File: config.mk
export PLATFORM = ihp-sg13g2
export DESIGN_NAME = data_router_ctrl_flat
export DESIGN_NICKNAME = d
export VERILOG_FILES = /design/src/rtl/data_router_pkg.sv /design/src/rtl/data_router_ctrl_if.sv /design/src/rtl/drc_sweep_cnt.sv /design/src/rtl/data_router_ctrl.sv /design/src/flat_wrapper.sv
export SDC_FILE = /design/constraint.sdc
export NUM_CORES = 1
export LEC_CHECK = 0
export BUFFER_PORTS_ARGS = -buffer_cell sg13g2_buf_2
export CAP_MARGIN = 25
export CORE_MARGIN = 20
export CORE_UTILIZATION = 55
export CTS_CLUSTER_SIZE = 5
export DETAILED_ROUTE_END_ITERATION = 8
export GPL_TIMING_DRIVEN = 1
export PLACE_DENSITY = 0.84
export SLEW_MARGIN = 25
export SYNTH_ARGS = -nofsm -noshare
export SYNTH_HDL_FRONTEND = slang
export SYNTH_SLANG_ARGS = --single-unit
File: constraint.sdc
create_clock -name clk -period 3.75 [get_ports clk]
set_input_delay 0.375 -clock clk [delete_from_list [all_inputs] [get_ports clk]]
set_output_delay 0.375 -clock clk [all_outputs]
set_load 0.01 [all_outputs]
File: src/rtl/data_router_pkg.sv
// Shared types and helpers for the data router sequencer.
// Contents: bus widths, rpsel encodings (RR/BR/RP/NE), FSM state enum, ncol clamp.
// Optional feature macro used by the users of this package: DATA_ROUTER_CTRL_PERF_EN.
package data_router_pkg;

  localparam int unsigned COLW  = 28;
  localparam int unsigned NBLKW = 8;
  localparam int unsigned ROWW  = 2;
  localparam int unsigned BANKW = 2;
  localparam int unsigned PERFW = 32;

  localparam logic [1:0] RR = 2'b00;
  localparam logic [1:0] BR = 2'b01;
  localparam logic [1:0] RP = 2'b10;
  localparam logic [1:0] NE = 2'b11;

  typedef enum logic [2:0] {
    ST_IDLE,
    ST_LOAD,
    ST_SWEEP,
    ST_WAIT_BLK,
    ST_REFILL,
    ST_DONE
  } drc_state_e;

  // A zero or oversized column count means "the whole buffer width".
  function automatic logic [COLW-1:0] clamp_ncol(input logic [COLW-1:0] ncol,
                                                 input logic [COLW-1:0] bufw);
    if ((ncol == '0) || (ncol > bufw)) return bufw;
    return ncol;
  endfunction

endpackage

File: src/rtl/data_router_ctrl_if.sv
// Handshake/command bus between the layer controller, the sequencer and the router.
// master: sequencer side (drives cmd_vld/bank/row/col/rpsel/busy/done[/perf_stall]).
// slave : controller/router side (drives start/cfg_ncol/cfg_nblk/ready/blkend).
// perf_stall exists only when DATA_ROUTER_CTRL_PERF_EN is defined.
interface data_router_ctrl_if;
  import data_router_pkg::*;

  logic                  start;
  logic [COLW-1:0]       cfg_ncol;
  logic [NBLKW-1:0]      cfg_nblk;
  logic                  ready;
  logic                  blkend;
  logic                  cmd_vld;
  logic [BANKW-1:0]      bank;
  logic [ROWW-1:0]       row;
  logic [COLW-1:0]       col;
  logic [1:0]            rpsel;
  logic                  busy;
  logic                  done;
`ifdef DATA_ROUTER_CTRL_PERF_EN
  logic [PERFW-1:0]      perf_stall;
`endif

  modport master (
    input  start, cfg_ncol, cfg_nblk, ready, blkend,
`ifdef DATA_ROUTER_CTRL_PERF_EN
    output perf_stall,
`endif
    output cmd_vld, bank, row, col, rpsel, busy, done
  );

  modport slave (
    output start, cfg_ncol, cfg_nblk, ready, blkend,
`ifdef DATA_ROUTER_CTRL_PERF_EN
    input  perf_stall,
`endif
    input  cmd_vld, bank, row, col, rpsel, busy, done
  );

endinterface

File: src/rtl/drc_sweep_cnt.sv
// Nested row/col command counter: col steps by step_i until it reaches col_lim_i,
// then wraps to 0 and row advances; after the last row both wrap to 0.
// Ports: clk, rst (async high), clr_i (sync clear), adv_i (advance one command),
//        step_i, row_lim_i, col_lim_i (limits for the current phase),
//        row_o/col_o (registered position), last_c_o (current position is the final one).
module drc_sweep_cnt #(
  parameter int unsigned ROWW = 2,
  parameter int unsigned CW   = 28
) (
  input  logic            clk,
  input  logic            rst,
  input  logic            clr_i,
  input  logic            adv_i,
  input  logic [CW-1:0]   step_i,
  input  logic [ROWW:0]   row_lim_i,
  input  logic [CW-1:0]   col_lim_i,
  output logic [ROWW-1:0] row_o,
  output logic [CW-1:0]   col_o,
  output logic            last_c_o
);

  logic [ROWW-1:0] row_q;
  logic [CW-1:0]   col_q;
  logic [CW:0]     col_sum;
  logic            col_end;
  logic            row_end;

  // One extra bit so the step past the limit cannot wrap around.
  assign col_sum  = {1'b0, col_q} + {1'b0, step_i};
  assign col_end  = (col_sum >= {1'b0, col_lim_i});
  assign row_end  = ({1'b0, row_q} == (row_lim_i - (ROWW+1)'(1)));
  assign last_c_o = col_end & row_end;

  always_ff @(posedge clk or posedge rst) begin
    if (rst) begin
      row_q <= '0;
      col_q <= '0;
    end else if (clr_i) begin
      row_q <= '0;
      col_q <= '0;
    end else if (adv_i) begin
      if (col_end) begin
        col_q <= '0;
        row_q <= row_end ? '0 : row_q + ROWW'(1);
      end else begin
        col_q <= col_sum[CW-1:0];
      end
    end
  end

  assign row_o = row_q;
  assign col_o = col_q;

endmodule

File: src/rtl/data_router_ctrl.sv
// Sequencer for the data router buffer: LOAD (RR), then per block SWEEP (RP),
// WAIT_BLK for the router's block-end strobe, REFILL (BR) of the next bank.
// Ports: clk, rst (async high), bus (data_router_ctrl_if.master).
// Optional: DATA_ROUTER_CTRL_PERF_EN adds perf_stall (cmd_vld && !ready cycles).
module data_router_ctrl
  import data_router_pkg::*;
#(
  parameter int unsigned POY    = 3,
  parameter int unsigned BUFW   = 32,
  parameter int unsigned BUFH   = 3,
  parameter int unsigned KSIZE  = 3,
  parameter int unsigned STRIDE = 1
) (
  input  logic               clk,
  input  logic               rst,
  data_router_ctrl_if.master bus
);

  drc_state_e        state_q;
  logic              cmd_vld_q;
  logic              busy_q;
  logic              done_q;
  logic              pend_q;
  logic [1:0]        rpsel_q;
  logic [BANKW-1:0]  bank_q;
  logic [BANKW-1:0]  bank_ptr_q;
  logic [NBLKW-1:0]  blk_cnt_q;
  logic [NBLKW-1:0]  nblk_q;
  logic [NBLKW-1:0]  blk_nxt;
  logic [COLW-1:0]   ncol_q;

  logic              adv;
  logic              start_acc;
  logic              cnt_last;
  logic [ROWW:0]     row_lim;
  logic [COLW-1:0]   col_lim;
  logic [COLW-1:0]   col_step;
  logic [ROWW-1:0]   cnt_row;
  logic [COLW-1:0]   cnt_col;

  assign adv       = cmd_vld_q & bus.ready;
  assign start_acc = (state_q == ST_IDLE) & bus.start;
  assign blk_nxt   = blk_cnt_q + NBLKW'(1);

  // LOAD/REFILL walk rows only (one column); SWEEP walks the kernel rows x strided columns.
  always_comb begin
    row_lim  = (ROWW+1)'(BUFH);
    col_lim  = COLW'(1);
    col_step = COLW'(1);
    if (state_q == ST_SWEEP) begin
      row_lim  = (ROWW+1)'(KSIZE);
      col_lim  = ncol_q;
      col_step = COLW'(STRIDE);
    end
  end

  drc_sweep_cnt #(.ROWW(ROWW), .CW(COLW)) u_cnt (
    .clk       (clk),
    .rst       (rst),
    .clr_i     (start_acc),
    .adv_i     (adv),
    .step_i    (col_step),
    .row_lim_i (row_lim),
    .col_lim_i (col_lim),
    .row_o     (cnt_row),
    .col_o     (cnt_col),
    .last_c_o  (cnt_last)
  );

  // Control FSM; all command fields change only on an accepted command or a phase change.
  always_ff @(posedge clk or posedge rst) begin
    if (rst) begin
      state_q    <= ST_IDLE;
      cmd_vld_q  <= 1'b0;
      busy_q     <= 1'b0;
      done_q     <= 1'b0;
      pend_q     <= 1'b0;
      rpsel_q    <= RR;
      bank_q     <= '0;
      bank_ptr_q <= '0;
      blk_cnt_q  <= '0;
      nblk_q     <= NBLKW'(1);
      ncol_q     <= COLW'(BUFW);
    end else begin
      // Early block-end strobes are remembered (merged) until WAIT_BLK consumes them.
      if (bus.blkend && (state_q != ST_IDLE) && (state_q != ST_WAIT_BLK)) pend_q <= 1'b1;

      case (state_q)
        ST_IDLE: begin
          pend_q <= 1'b0;
          done_q <= 1'b0;
          if (bus.start) begin
            ncol_q     <= clamp_ncol(bus.cfg_ncol, COLW'(BUFW));
            nblk_q     <= (bus.cfg_nblk == '0) ? NBLKW'(1) : bus.cfg_nblk;
            bank_ptr_q <= '0;
            blk_cnt_q  <= '0;
            cmd_vld_q  <= 1'b1;
            rpsel_q    <= RR;
            busy_q     <= 1'b1;
            state_q    <= ST_LOAD;
          end
        end
        ST_LOAD: begin
          if (adv && cnt_last) begin
            rpsel_q <= RP;
            state_q <= ST_SWEEP;
          end
        end
        ST_SWEEP: begin
          if (adv && cnt_last) begin
            cmd_vld_q <= 1'b0;
            rpsel_q   <= RR;
            blk_cnt_q <= blk_nxt;
            if (blk_nxt == nblk_q) begin
              done_q  <= 1'b1;
              state_q <= ST_DONE;
            end else begin
              state_q <= ST_WAIT_BLK;
            end
          end
        end
        ST_WAIT_BLK: begin
          if (bus.blkend || pend_q) begin
            pend_q    <= 1'b0;
            cmd_vld_q <= 1'b1;
            rpsel_q   <= BR;
            bank_q    <= bank_ptr_q;
            state_q   <= ST_REFILL;
          end
        end
        ST_REFILL: begin
          if (adv && cnt_last) begin
            rpsel_q    <= RP;
            bank_q     <= '0;
            bank_ptr_q <= (bank_ptr_q == BANKW'(POY - 1)) ? '0 : bank_ptr_q + BANKW'(1);
            state_q    <= ST_SWEEP;
          end
        end
        ST_DONE: begin
          done_q  <= 1'b0;
          busy_q  <= 1'b0;
          state_q <= ST_IDLE;
        end
        default: state_q <= ST_IDLE;
      endcase
    end
  end

  assign bus.cmd_vld = cmd_vld_q;
  assign bus.bank    = bank_q;
  assign bus.row     = cnt_row;
  assign bus.col     = cnt_col;
  assign bus.rpsel   = rpsel_q;
  assign bus.busy    = busy_q;
  assign bus.done    = done_q;

`ifdef DATA_ROUTER_CTRL_PERF_EN
  logic [PERFW-1:0] perf_q;

  // Stall cycles of the current job; saturating, cleared by an accepted start.
  always_ff @(posedge clk or posedge rst) begin
    if (rst) begin
      perf_q <= '0;
    end else if (start_acc) begin
      perf_q <= '0;
    end else if (cmd_vld_q && !bus.ready && (perf_q != '1)) begin
      perf_q <= perf_q + PERFW'(1);
    end
  end

  assign bus.perf_stall = perf_q;
`endif

endmodule

File: src/flat_wrapper.sv
// flat-port wrapper written by rule: the top's interface ports become plain ports
module data_router_ctrl_flat import data_router_pkg::*;
#(
  parameter int unsigned POY    = 3,
  parameter int unsigned BUFW   = 32,
  parameter int unsigned BUFH   = 3,
  parameter int unsigned KSIZE  = 3,
  parameter int unsigned STRIDE = 1
)
  (clk, rst, bus_start, bus_cfg_ncol, bus_cfg_nblk, bus_ready, bus_blkend, bus_cmd_vld, bus_bank, bus_row, bus_col, bus_rpsel, bus_busy, bus_done);
  data_router_ctrl_if bus_i ();
  input  logic clk;
  input  logic rst;
  input wire logic [$bits(bus_i.start)-1:0] bus_start;
  input wire logic [$bits(bus_i.cfg_ncol)-1:0] bus_cfg_ncol;
  input wire logic [$bits(bus_i.cfg_nblk)-1:0] bus_cfg_nblk;
  input wire logic [$bits(bus_i.ready)-1:0] bus_ready;
  input wire logic [$bits(bus_i.blkend)-1:0] bus_blkend;
  output wire logic [$bits(bus_i.cmd_vld)-1:0] bus_cmd_vld;
  output wire logic [$bits(bus_i.bank)-1:0] bus_bank;
  output wire logic [$bits(bus_i.row)-1:0] bus_row;
  output wire logic [$bits(bus_i.col)-1:0] bus_col;
  output wire logic [$bits(bus_i.rpsel)-1:0] bus_rpsel;
  output wire logic [$bits(bus_i.busy)-1:0] bus_busy;
  output wire logic [$bits(bus_i.done)-1:0] bus_done;
  assign bus_i.start = bus_start;
  assign bus_i.cfg_ncol = bus_cfg_ncol;
  assign bus_i.cfg_nblk = bus_cfg_nblk;
  assign bus_i.ready = bus_ready;
  assign bus_i.blkend = bus_blkend;
  assign bus_cmd_vld = bus_i.cmd_vld;
  assign bus_bank = bus_i.bank;
  assign bus_row = bus_i.row;
  assign bus_col = bus_i.col;
  assign bus_rpsel = bus_i.rpsel;
  assign bus_busy = bus_i.busy;
  assign bus_done = bus_i.done;
  data_router_ctrl #(.POY(POY), .BUFW(BUFW), .BUFH(BUFH), .KSIZE(KSIZE), .STRIDE(STRIDE)) u_core (.clk(clk), .rst(rst), .bus(bus_i));
endmodule
==> flow_metrics.py, run 1 <==
metrics = {
    "clocking": {
        "clock_path_buffers": 2,
        "clock-root-buffer": "buf_4",
        "h-tree-depth": 4,
        "ctsHoldBuffers": 0,
        "clk_latency_ns": 0.34,
        "cts_tree": "built",
        "cts_setup_buffers": 0,
        "numCtsBuffers": 17,
        "cts_num_sinks": 65,
        "cts_resized": 0,
        "clkTransAtPathRegs_ns": 0.03,
    },
    "detailed_routing": {
        "drtPass1Iterations": 4,
        "drtIter0Drc": 176,
        "ant_nets": 0,
        "remaining_drc_errors": 0,
        "via_count": 3205,
        "drt_wl_total_um": 12930,
        "via_per_inst": 6.347,
        "routedWlPerCell_um": 25.59,
    },
    "sta": {
        "slew_headroom_pct": 85.80,
        "setup_viol": 0,
        "max_freq_mhz": 529.8,
        "finalSetupTns_ns": 0,
        "worst_pin_slew_ns": 0.3561,
        "min_period_ns": 1.887,
        "drv_fanout": 1,
        "rsz0062_at_grt": "no",
        "slew_violations": 0,
        "clock_skew_ns": 0.003609,
        "post-route-period-util_pct": 50.33,
        "hold_violations": 0,
        "final.setup.worst_slack_ns": 1.863,
    },
    "floorplanning": {
        "initial_core_util_pct": 58.05,
        "ioPinCount": 78,
        "dieArea_um2": 21720,
        "row_count": 27,
        "die_w_um": 147.4,
        "core_area_um2": 10920,
        "dieHeight_um": 147.4,
        "nWellTaps": 0,
    },
    "status": {
        "status": "finished with violations",
        "violations": "max-fanout violations",
    },
    "logic_synthesis": {
        "syn_area_um2": 6341,
        "ys.flop_type": "dfrbpq_1",
        "synth_cells": 387,
        "synth.avg_cell_area_um2": 16.39,
        "synth_top_area_cell": "dfrbpq_1",
        "synth_nets": 428,
        "ys_seq_elements": 65,
        "synth_area_leaders": "dfrbpq_1 50%, o21ai_1 5.7%, nand2_1 3.4%",
        "synth.distinct_cells": 33,
        "synth_seq_area_share_pct": 50.22,
        "yosys_warnings": 1,
        "synth_top_area_share_pct": 50.22,
    },
    "cells_and_area": {
        "nets": 533,
        "utilization_pct": 68.84,
        "nFillCells": 524,
        "antennaDiodeCount": 0,
        "final_area_um2": 7521,
        "multiInputGateArea_um2": 2838,
        "drive_gt1_share_pct": 19.60,
        "area_growth_pct": 18.60,
        "seqCellArea_um2": 3184,
    },
    "placed_design": {
        "place_area_um2": 7047,
        "hpwl_um": 10140,
        "gp_congestion": 0.6120,
        "portBuffers": 77,
        "pre_cts_slack_ns": 1.917,
    },
    "worst_setup_path": {
        "crit_fanout": 8,
        "worst_setup_path_end_kind": "flip-flop",
        "critPathLaunchType": "flip-flop",
        "critPathLaunch": "u_core.state_q[2]$_DFFE_PP0P_",
        "worst_ep_arrival_time_ns": 2.09,
        "criticalPathCategory": "reg -> reg",
        "critPathRequiredTime_ns": 3.96,
        "ff2ff_path_depth": 9,
        "cp-endpoint": "u_core.blk_cnt_q[3]$_DFFE_PP0P_",
        "reg2reg_from": "u_core.state_q[2]$_DFFE_PP0P_",
        "reg2reg_slack_ns": 1.86,
        "regToRegEndpoint": "u_core.blk_cnt_q[3]$_DFFE_PP0P_",
    },
    "global_routing": {
        "grt_overflow_total": 0,
        "grt.busiest_layer": "Metal2",
        "grtUsageTotal_pct": 8.350,
        "grt_use_metal4_pct": 0,
        "grt_pass1_wl_um": 20330,
        "metal2_usage_pct": 21.40,
        "first_global_vias": 3180,
        "antenna_found_initial": 0,
        "grt_max_degree": 17,
        "grt_use_metal3_pct": 13.02,
    },
    "flow_run": {
        "maxCapViolCount": 0,
    },
    "hold_path": {
        "hold_depth": 3,
        "hold_path.class": "in -> reg",
    },
    "pwr": {
        "p_per_area_nw_per_um2": 272.5,
        "p_leak_nw": 255.3,
        "peakVddDrop_mv": 4.916,
    },
}
-- where the power goes --
group / switching (mW) / internal [mW] / total, mW
combinational: 0.229 / 0.169 / 0.399
clock: 0.203 / 0.333 / 0.537
sequential: 0.0473 / 1.07 / 1.11
total: 0.480 / 1.57 / 2.05
-- worst min path at each step --
stage / from / end
final: bus_cfg_nblk[4] / u_core.nblk_q[4]$_DFFE_PP0P_
after global routing: bus_cfg_nblk[4] / u_core.nblk_q[4]$_DFFE_PP0P_
after CTS: bus_cfg_nblk[4] / u_core.nblk_q[4]$_DFFE_PP0P_
after detailed placement: u_core.u_cnt.col_o[27]$_DFFE_PP0P_ / u_core.u_cnt.col_o[27]$_DFFE_PP0P_
after global placement: u_core.u_cnt.col_o[25]$_DFFE_PP0P_ / u_core.u_cnt.col_o[25]$_DFFE_PP0P_
after floorplan: u_core.pend_q$_DFF_PP0_ / u_core.pend_q$_DFF_PP0_
-- metrics by stage --
stage,instances,total power [mW],hold slack (ns)
after floorplan,387,1.407,0.2743
after global placement,473,1.500,0.2752
after detailed placement,473,1.517,0.2831
after CTS,505,2.056,0.1893
after global routing,505,2.138,0.1987
final,505,2.049,0.2036
-- final cells by class --
class,count,area share [%]
flip-flops and latches,65,42.34
multi-input cells,280,37.73
repair buffers,104,11.89
clock buffers,17,5.211
inverters,24,1.737
clock inverters,15,1.086
-- metal layers --
layer,share of wire [%],routed length (um),vias to the layer above
Metal3,44,5629,118
Metal5,0.046,6,-
Metal4,3.8,493,2
Metal2,53,6795,1443
Metal1,-,-,1642
-- sequential cells by signal (all words and copies together), names as in the netlist --
| name | cells |
|---|---|
| u_core.nblk_q | 8 |
| u_core.bank_ptr_q | 2 |
| u_core.bus.done | 1 |
| u_core.blk_cnt_q | 8 |
| u_core.bus.cmd_vld | 1 |
| u_core.bus.bank | 2 |
| u_core.u_cnt.row_o | 2 |
| u_core.bus.busy | 1 |
| u_core.ncol_q | 6 |
| u_core.u_cnt.col_o | 28 |
| u_core.pend_q | 1 |
| u_core.bus.rpsel | 2 |
| u_core.state_q | 3 |
-- cells by family (layout without fill, tap and decap cells) --
group | Yosys count | in the layout | synth area share (%)
xor gates and xnor gates | 8 | 8 | 1.831
DFF | 65 | 65 | 50.22
and+or+nand+nor | 176 | 176 | 26.15
muxes | 11 | 11 | 3.148
AOI/OAI and AO/OA | 85 | 85 | 13.61
buffers and inverters | 42 | 160 | 5.036
-- placed cells by master (no fill, tap or decap), types with 2 or more instances in the layout --
| cell type | instances |
|---|---|
| and4_1 | 6 |
| or2_1 | 5 |
| a21o_1 | 12 |
| or3_1 | 5 |
| xnor2_1 | 5 |
| nand2b_1 | 10 |
| or4_1 | 4 |
| nor2b_1 | 9 |
| dfrbpq_1 | 65 |
| inv_1 | 39 |
| nand2_1 | 30 |
| a22oi_1 | 12 |
| nand4_1 | 7 |
| and2_1 | 23 |
| buf_2 | 77 |
| buf_1 | 27 |
| nor4_1 | 16 |
| a21oi_1 | 16 |
| nor2_2 | 2 |
| nor3_1 | 14 |
| buf_8 | 16 |
| nand3_1 | 12 |
| and3_1 | 6 |
| nor2_1 | 24 |
| o21ai_1 | 40 |
| xor2_1 | 3 |
| mux2_1 | 11 |
| a221oi_1 | 4 |
-- worst max-delay path: stages (launching register included) --
cell,delay [ns]
dfrbpq_1,0.24
nor2_1,0.22
and4_1,0.21
a221oi_1,0.09
or4_1,0.29
a221oi_1,0.21
or2_1,0.16
buf_1,0.14
a22oi_1,0.10
o21ai_1,0.10
-- synth_stat cells, types with 6 or more instances --
library cell,count
nor4_1,16
nand4_1,7
buf_2,6
nand2b_1,10
a21o_1,12
inv_1,24
and2_1,23
nor2_1,24
dfrbpq_1,65
and3_1,6
and4_1,6
nor2b_1,9
a21oi_1,16
o21ai_1,40
nand3_1,12
mux2_1,11
nor3_1,14
a22oi_1,12
nand2_1,30
buf_1,8
Note: power is estimated with default switching activity, not from simulation.
==> run 2: changes to the inputs <==
--- a/config.mk
+++ b/config.mk
@@ -8,11 +8,11 @@
 export BUFFER_PORTS_ARGS = -buffer_cell sg13g2_buf_2
 export CAP_MARGIN = 25
 export CORE_MARGIN = 20
-export CORE_UTILIZATION = 55
+export CORE_UTILIZATION = 49
 export CTS_CLUSTER_SIZE = 5
 export DETAILED_ROUTE_END_ITERATION = 8
 export GPL_TIMING_DRIVEN = 1
-export PLACE_DENSITY = 0.84
+export PLACE_DENSITY = 0.79
 export SLEW_MARGIN = 25
 export SYNTH_ARGS = -nofsm -noshare
 export SYNTH_HDL_FRONTEND = slang
==> constraint.sdc (replaced) <==
create_clock -name clk -period 1.6 [get_ports clk]
set_input_delay 0.16 -clock clk [delete_from_list [all_inputs] [get_ports clk]]
set_output_delay 0.16 -clock clk [all_outputs]
set_load 0.01 [all_outputs]
==> flow_metrics.py, run 2 (same netlist as run 1, synthesis figures left out) <==
metrics = {
    "pwr": {
        "p_per_area_nw_per_um2": 605.9,
        "peakVddDrop_mv": 8.341,
        "p_leak_nw": 319.9,
    },
    "detailed_routing": {
        "drt_wl_total_um": 13720,
        "routedWlPerCell_um": 24.45,
        "ant_nets": 0,
        "remaining_drc_errors": 0,
        "via_per_inst": 6.020,
        "drtIter0Drc": 160,
        "drtPass1Iterations": 4,
        "via_count": 3377,
    },
    "placed_design": {
        "pre_cts_slack_ns": -0.05379,
        "gp_congestion": 0.5872,
        "hpwl_um": 10800,
        "dp_cells": 514,
        "place_area_um2": 7383,
        "portBuffers": 77,
    },
    "clocking": {
        "numCtsBuffers": 17,
        "clock_path_buffers": 2,
        "cts_tree": "built",
        "clk_latency_ns": 0.33,
        "clock-root-buffer": "buf_4",
        "h-tree-depth": 4,
        "clkTransAtPathRegs_ns": 0.03,
        "cts_num_sinks": 65,
    },
    "cells_and_area": {
        "fin_cells": 561,
        "area_growth_pct": 28.10,
        "final_cell_mix": "83 x buf_2, 69 x buf_1, 60 x dfrbpq_1",
        "final_common_cell": "buf_2",
        "antennaDiodeCount": 0,
        "drive_gt1_share_pct": 22.64,
        "nets": 589,
        "largest_register_ffs": 28,
        "final_area_um2": 8123,
    },
    "global_routing": {
        "first_global_vias": 3281,
        "grt_pass1_wl_um": 21080,
        "grt_max_degree": 17,
        "grt_overflow_total": 0,
        "antenna_found_initial": 0,
        "grtUsageTotal_pct": 7.801,
    },
    "sta": {
        "slew_headroom_pct": 90.69,
        "clock_skew_ns": 0.003609,
        "final.setup.worst_slack_ns": 0.05958,
        "max_freq_mhz": 649.2,
        "hold_violations": 0,
        "drv_fanout": 1,
        "setup_viol": 0,
        "rsz0062_at_grt": "yes",
        "worst_pin_slew_ns": 0.2334,
        "holdWs_ns": 0.02058,
        "slew_violations": 0,
        "min_period_ns": 1.540,
        "post-route-period-util_pct": 96.28,
    },
    "worst_setup_path": {
        "worst_setup_path_end_kind": "flip-flop",
        "critPathLaunchType": "flip-flop",
        "critical-path-top-cell-by-count": "a221oi_1",
        "crit_fanout": 8,
        "cpPeakStageDelay_ns": 0.26,
        "path_buf_inv": 2,
        "slowest_stage": "or4_1",
        "critPathRequiredTime_ns": 1.81,
        "worst_ep_arrival_time_ns": 1.75,
        "crit_chain": "buf_8 -> nand2b_1 -> and4_1 -> a221oi_1 -> or4_1 -> a221oi_1 -> or2_2 -> buf_1 -> nor3_2 -> a21o_1",
        "cp_top_family": "simple AND/OR/NAND/NOR gates",
        "criticalPathCategory": "reg -> reg",
    },
    "floorplanning": {
        "nWellTaps": 0,
        "dieHeight_um": 153.8,
        "die_w_um": 153.8,
        "core_area_um2": 12420,
        "ioPinCount": 78,
        "dieArea_um2": 23640,
        "row_count": 29,
        "initial_core_util_pct": 51.07,
    },
    "flow_run": {
        "maxCapViolCount": 0,
    },
    "status": {
        "violations": "max-fanout violations",
        "status": "finished with violations",
    },
    "hold_path": {
        "hold_path.class": "in -> reg",
    },
}
==> run 2: changes by cell type in the layout (fill, tap and decap cells not counted), sizes merged <==
| cell | before | now |
|---|---|---|
| dlygate4sd3 | 0 | 3 |
| buf | 121 | 174 |
==> run 2: worst reg2reg max path, stage delays in order (launching register included) <==
cell and delay (ns):
dfrbpq_2 0.19, buf_8 0.08, nand2b_1 0.04, and4_1 0.13
a221oi_1 0.09, or4_1 0.26, a221oi_1 0.19, or2_2 0.19
buf_1 0.10, nor3_2 0.04, a21o_1 0.10
==> run 2: power breakdown <==
part / switching, mW / internal [mW] / total (mW)
Clock: 0.484 / 0.780 / 1.26
Combinational: 0.572 / 0.476 / 1.05
Sequential: 0.106 / 2.50 / 2.61
Total: 1.16 / 3.76 / 4.92
==> run 2: final cells by class <==
type / instances / area [um^2]
fill: 617 / 4295
sequential: 65 / 3193
multi-input combinational: 280 / 2914
timing repair buffer: 160 / 1412
clock buffer: 17 / 391.9
inverter: 24 / 130.6
clock inverter: 15 / 81.65
==> run 2: final timing paths <==
check	startpoint	endpoint	slack, ns	cells past startpoint
worst max register to register	u_core.u_cnt.col_o[2]$_DFFE_PP0P_	u_core.blk_cnt_q[2]$_DFFE_PP0P_	0.06	10
worst min register to register	u_core.u_cnt.col_o[25]$_DFFE_PP0P_	u_core.u_cnt.col_o[25]$_DFFE_PP0P_	0.29	1
max in group asynchronous	rst	u_core.u_cnt.col_o[14]$_DFFE_PP0P_	1.04	4
min in group asynchronous	rst	u_core.u_cnt.col_o[24]$_DFFE_PP0P_	0.10	2
worst min-delay path	bus_cfg_ncol[0]	u_core.ncol_q[0]$_DFFE_PP0P_	0.02	3
worst max-delay path	u_core.u_cnt.col_o[2]$_DFFE_PP0P_	u_core.blk_cnt_q[2]$_DFFE_PP0P_	0.06	10
==> run 2: per-stage QoR <==
step                utilization (%)  total power [mW]  setup TNS [ns]
floorplan                         -             3.297               0
global placement              59.45             3.585               0
detailed placement            59.45             3.621         -0.4508
CTS                           63.47             4.894               0
global route                  65.42             5.126        -0.02902
finish                        65.42             4.922               0
==> run 2: metal layers <==
layer	wire length [um]	vias to the layer above	GRT usage (%)	part of all wire (%)
Metal5	19	-	0	0.14
Metal4	484	3	0	3.5
Metal3	5941	97	12.25	43
Metal2	7270	1519	19.86	53
Metal1	-	1758	-	-
==> run 2: what timing repair did <==
action	CTS	global route
pin swaps	1	18
endpoints found under the hold margin	1	2
hold buffers	1	2
setup buffers	0	12
setup endpoints to repair	14	27
resized for setup	4	24
==> run 3: changes to the inputs <==
--- a/config.mk
+++ b/config.mk
@@ -5,10 +5,11 @@
 export SDC_FILE = /design/constraint.sdc
 export NUM_CORES = 1
 export LEC_CHECK = 0
+export ABC_AREA = 1
 export BUFFER_PORTS_ARGS = -buffer_cell sg13g2_buf_2
 export CAP_MARGIN = 25
 export CORE_MARGIN = 20
-export CORE_UTILIZATION = 49
+export CORE_UTILIZATION = 48
 export CTS_CLUSTER_SIZE = 5
 export DETAILED_ROUTE_END_ITERATION = 8
 export GPL_TIMING_DRIVEN = 1
==> flow_metrics.py, run 3 <==
metrics = {
    "detailed_routing": {
        "via_count": 2847,
        "ant_nets": 0,
        "remaining_drc_errors": 0,
        "drt_wl_total_um": 11630,
        "routedWlPerCell_um": 22.58,
        "via_per_inst": 5.528,
        "drtIter0Drc": 171,
        "drtPass1Iterations": 4,
    },
    "sta": {
        "setup_viol": 0,
        "worst_pin_slew_ns": 0.2785,
        "slew_headroom_pct": 88.89,
        "hold_violations": 0,
        "post-route-period-util_pct": 98.73,
        "final.setup.worst_slack_ns": 0.02037,
        "min_period_ns": 1.580,
        "clock_skew_ns": 0.005627,
        "drv_fanout": 1,
        "finalSetupTns_ns": 0,
        "slew_violations": 0,
        "max_freq_mhz": 633.1,
        "rsz0062_at_grt": "yes",
    },
    "worst_setup_path": {
        "critPathLaunchType": "flip-flop",
        "critPathLaunch": "u_core.u_cnt.col_o[1]$_DFFE_PP0P_",
        "reg2reg_from": "u_core.u_cnt.col_o[1]$_DFFE_PP0P_",
        "critPathRequiredTime_ns": 1.79,
        "criticalPathCategory": "reg -> reg",
        "regToRegEndpoint": "u_core.blk_cnt_q[3]$_DFFE_PP0P_",
        "cp-endpoint": "u_core.blk_cnt_q[3]$_DFFE_PP0P_",
        "reg2reg_slack_ns": 0.02,
        "crit_fanout": 8,
        "ff2ff_path_depth": 14,
        "worst_setup_path_end_kind": "flip-flop",
        "worst_ep_arrival_time_ns": 1.77,
    },
    "floorplanning": {
        "nWellTaps": 0,
        "dieArea_um2": 22400,
        "row_count": 28,
        "core_area_um2": 11580,
        "ioPinCount": 78,
        "die_w_um": 149.7,
        "initial_core_util_pct": 49.83,
        "dieHeight_um": 149.7,
    },
    "cells_and_area": {
        "area_growth_pct": 27.88,
        "nets": 543,
        "final_cell_mix": "82 x buf_2, 64 x nand2_1, 61 x dfrbpq_1",
        "antennaDiodeCount": 0,
        "utilization_pct": 63.72,
        "drive_gt1_share_pct": 25.24,
        "final_common_cell": "buf_2",
        "largest_register_ffs": 28,
    },
    "placed_design": {
        "pre_cts_slack_ns": -0.01669,
        "portBuffers": 77,
        "hpwl_um": 8904,
        "gp_congestion": 0.6059,
    },
    "logic_synthesis": {
        "ys_seq_elements": 65,
        "synth_top_area_share_pct": 55.17,
        "ys.flop_type": "dfrbpq_1",
        "synth.distinct_cells": 28,
        "synth_cells": 361,
        "synth_top_area_cell": "dfrbpq_1",
        "synth_seq_area_share_pct": 55.17,
        "syn_area_um2": 5772,
        "synth_nets": 402,
        "synth_area_leaders": "dfrbpq_1 55%, nand2_1 8.8%, o21ai_1 5.3%",
        "synth.avg_cell_area_um2": 15.99,
        "yosys_warnings": 1,
        "synth_commonest_cells": "70 x nand2_1, 65 x dfrbpq_1, 37 x nor2_1",
        "synth_most_common_cell": "nand2_1",
    },
    "clocking": {
        "cts_num_sinks": 65,
        "cts_tree": "built",
        "h-tree-depth": 4,
        "clkTransAtPathRegs_ns": 0.03,
        "numCtsBuffers": 17,
        "clock_path_buffers": 2,
        "clock-root-buffer": "buf_4",
        "clk_latency_ns": 0.34,
    },
    "pwr": {
        "swShare_pct": 24.71,
        "p_per_area_nw_per_um2": 698.5,
        "p_sw_mw": 1.274,
        "power.total_mw": 5.155,
        "pwr-share-comb_pct": 22.9,
        "power.internal_mw": 3.881,
        "peakVddDrop_mv": 7.321,
        "pwr-share-seq_pct": 52.7,
        "p_leak_nw": 307.9,
        "clkPwrFrac_pct": 24.4,
    },
    "status": {
        "violations": "max-fanout violations",
        "status": "finished with violations",
    },
    "global_routing": {
        "antenna_found_initial": 0,
        "grt_overflow_total": 0,
        "grt_max_degree": 17,
        "first_global_vias": 2834,
        "grtUsageTotal_pct": 7.192,
        "grt_pass1_wl_um": 17700,
    },
    "hold_path": {
        "hold_path.class": "in -> reg",
    },
    "flow_run": {
        "maxCapViolCount": 0,
    },
}
==> run 3: cell count changes after synthesis, sizes merged, moves of 7 or more <==
| cell | change |
|---|---|
| mux2 | -7 |
| a21oi | -9 |
| and2 | -21 |
| xnor2 | +7 |
| nor2 | +15 |
| nand2 | +45 |
| buf | -11 |
| nor4 | -9 |
| a21o | -11 |
| inv | +11 |
| a22oi | -10 |
==> run 3: metal layers <==
metal / global-route usage, % / wire (um)
Metal4: 0 / 388
Metal5: 0 / 0
Metal3: 10.90 / 4851
Metal2: 18.83 / 6388
==> run 3: logic make-up after synthesis <==
group	after synthesis	synth area share, %
AOI/OAI and AO/OA	45	7.292
xor gates and xnor gates	20	5.030
buffers and inverters	42	4.496
DFF	65	55.17
muxes	4	1.257
and+or+nand+nor	185	26.75
==> run 3: per-stage QoR <==
step | area (um^2) | hold WS (ns) | instances
3_5_place_dp | 6626 | 0.2770 | 461
6_report | 7381 | 0.01480 | 515
4_1_cts | 7190 | 0.005844 | 501
2_1_floorplan | 5772 | 0.2674 | 361
3_3_place_gp | 6626 | 0.2760 | 461
5_1_grt | 7381 | 0.003732 | 515
==> run 3: area by class of cell <==
class | count | area [um^2]
Timing Repair Buffer | 129 | 1152
Fill cell | 597 | 4202
Inverter | 35 | 194.1
Sequential cell | 65 | 3192
Clock buffer | 17 | 391.9
Clock inverter | 15 | 81.65
Multi-Input combinational cell | 254 | 2370
==> run 3: power by group through the flow <==
stage               combinational (mW)  sequential, mW  clock (mW)
finish                            1.18            2.72        1.26
detailed placement                1.03            2.74           0
global route                      1.31            2.74        1.35
global placement                  1.00            2.73           0
CTS                               1.11            2.72        1.28
floorplan                        0.693            2.75           0
==> run 3: what timing repair did <==
item	in CTS	in global routing
hold buffers	0	3
setup buffers	8	11
endpoints found under the setup margin	6	22
pin swaps	5	13
hold endpoints to repair	0	3
resized for setup	5	16
==> run 3: how the worst min path moves through the flow <==
stage	start	slack [ns]	end	cells past startpoint
4_1_cts	bus_cfg_ncol[3]	0.006	u_core.ncol_q[3]$_DFFE_PP0P_	3
3_5_place_dp	u_core.u_cnt.col_o[14]$_DFFE_PP0P_	0.28	u_core.u_cnt.col_o[14]$_DFFE_PP0P_	2
5_1_grt	bus_cfg_nblk[2]	0.004	u_core.nblk_q[2]$_DFFE_PP0P_	2
3_3_place_gp	u_core.u_cnt.col_o[23]$_DFFE_PP0P_	0.28	u_core.u_cnt.col_o[23]$_DFFE_PP0P_	1
2_1_floorplan	u_core.blk_cnt_q[5]$_DFFE_PP0P_	0.27	u_core.blk_cnt_q[5]$_DFFE_PP0P_	2
6_report	bus_cfg_nblk[5]	0.01	u_core.nblk_q[5]$_DFFE_PP0P_	3
==> run 3: critical path: stages, from the launching register on <==
cell      delay, ns
dfrbpq_2       0.19
nand2_2        0.08
nor3_2         0.14
nand4_1        0.12
buf_2          0.11
nor2_2         0.06
nand2_1        0.07
nand2_2        0.05
nor2_2         0.04
nand2_2        0.05
nand2_2        0.08
a21oi_2        0.11
nand2_2        0.11
buf_8          0.11
o21ai_1        0.11
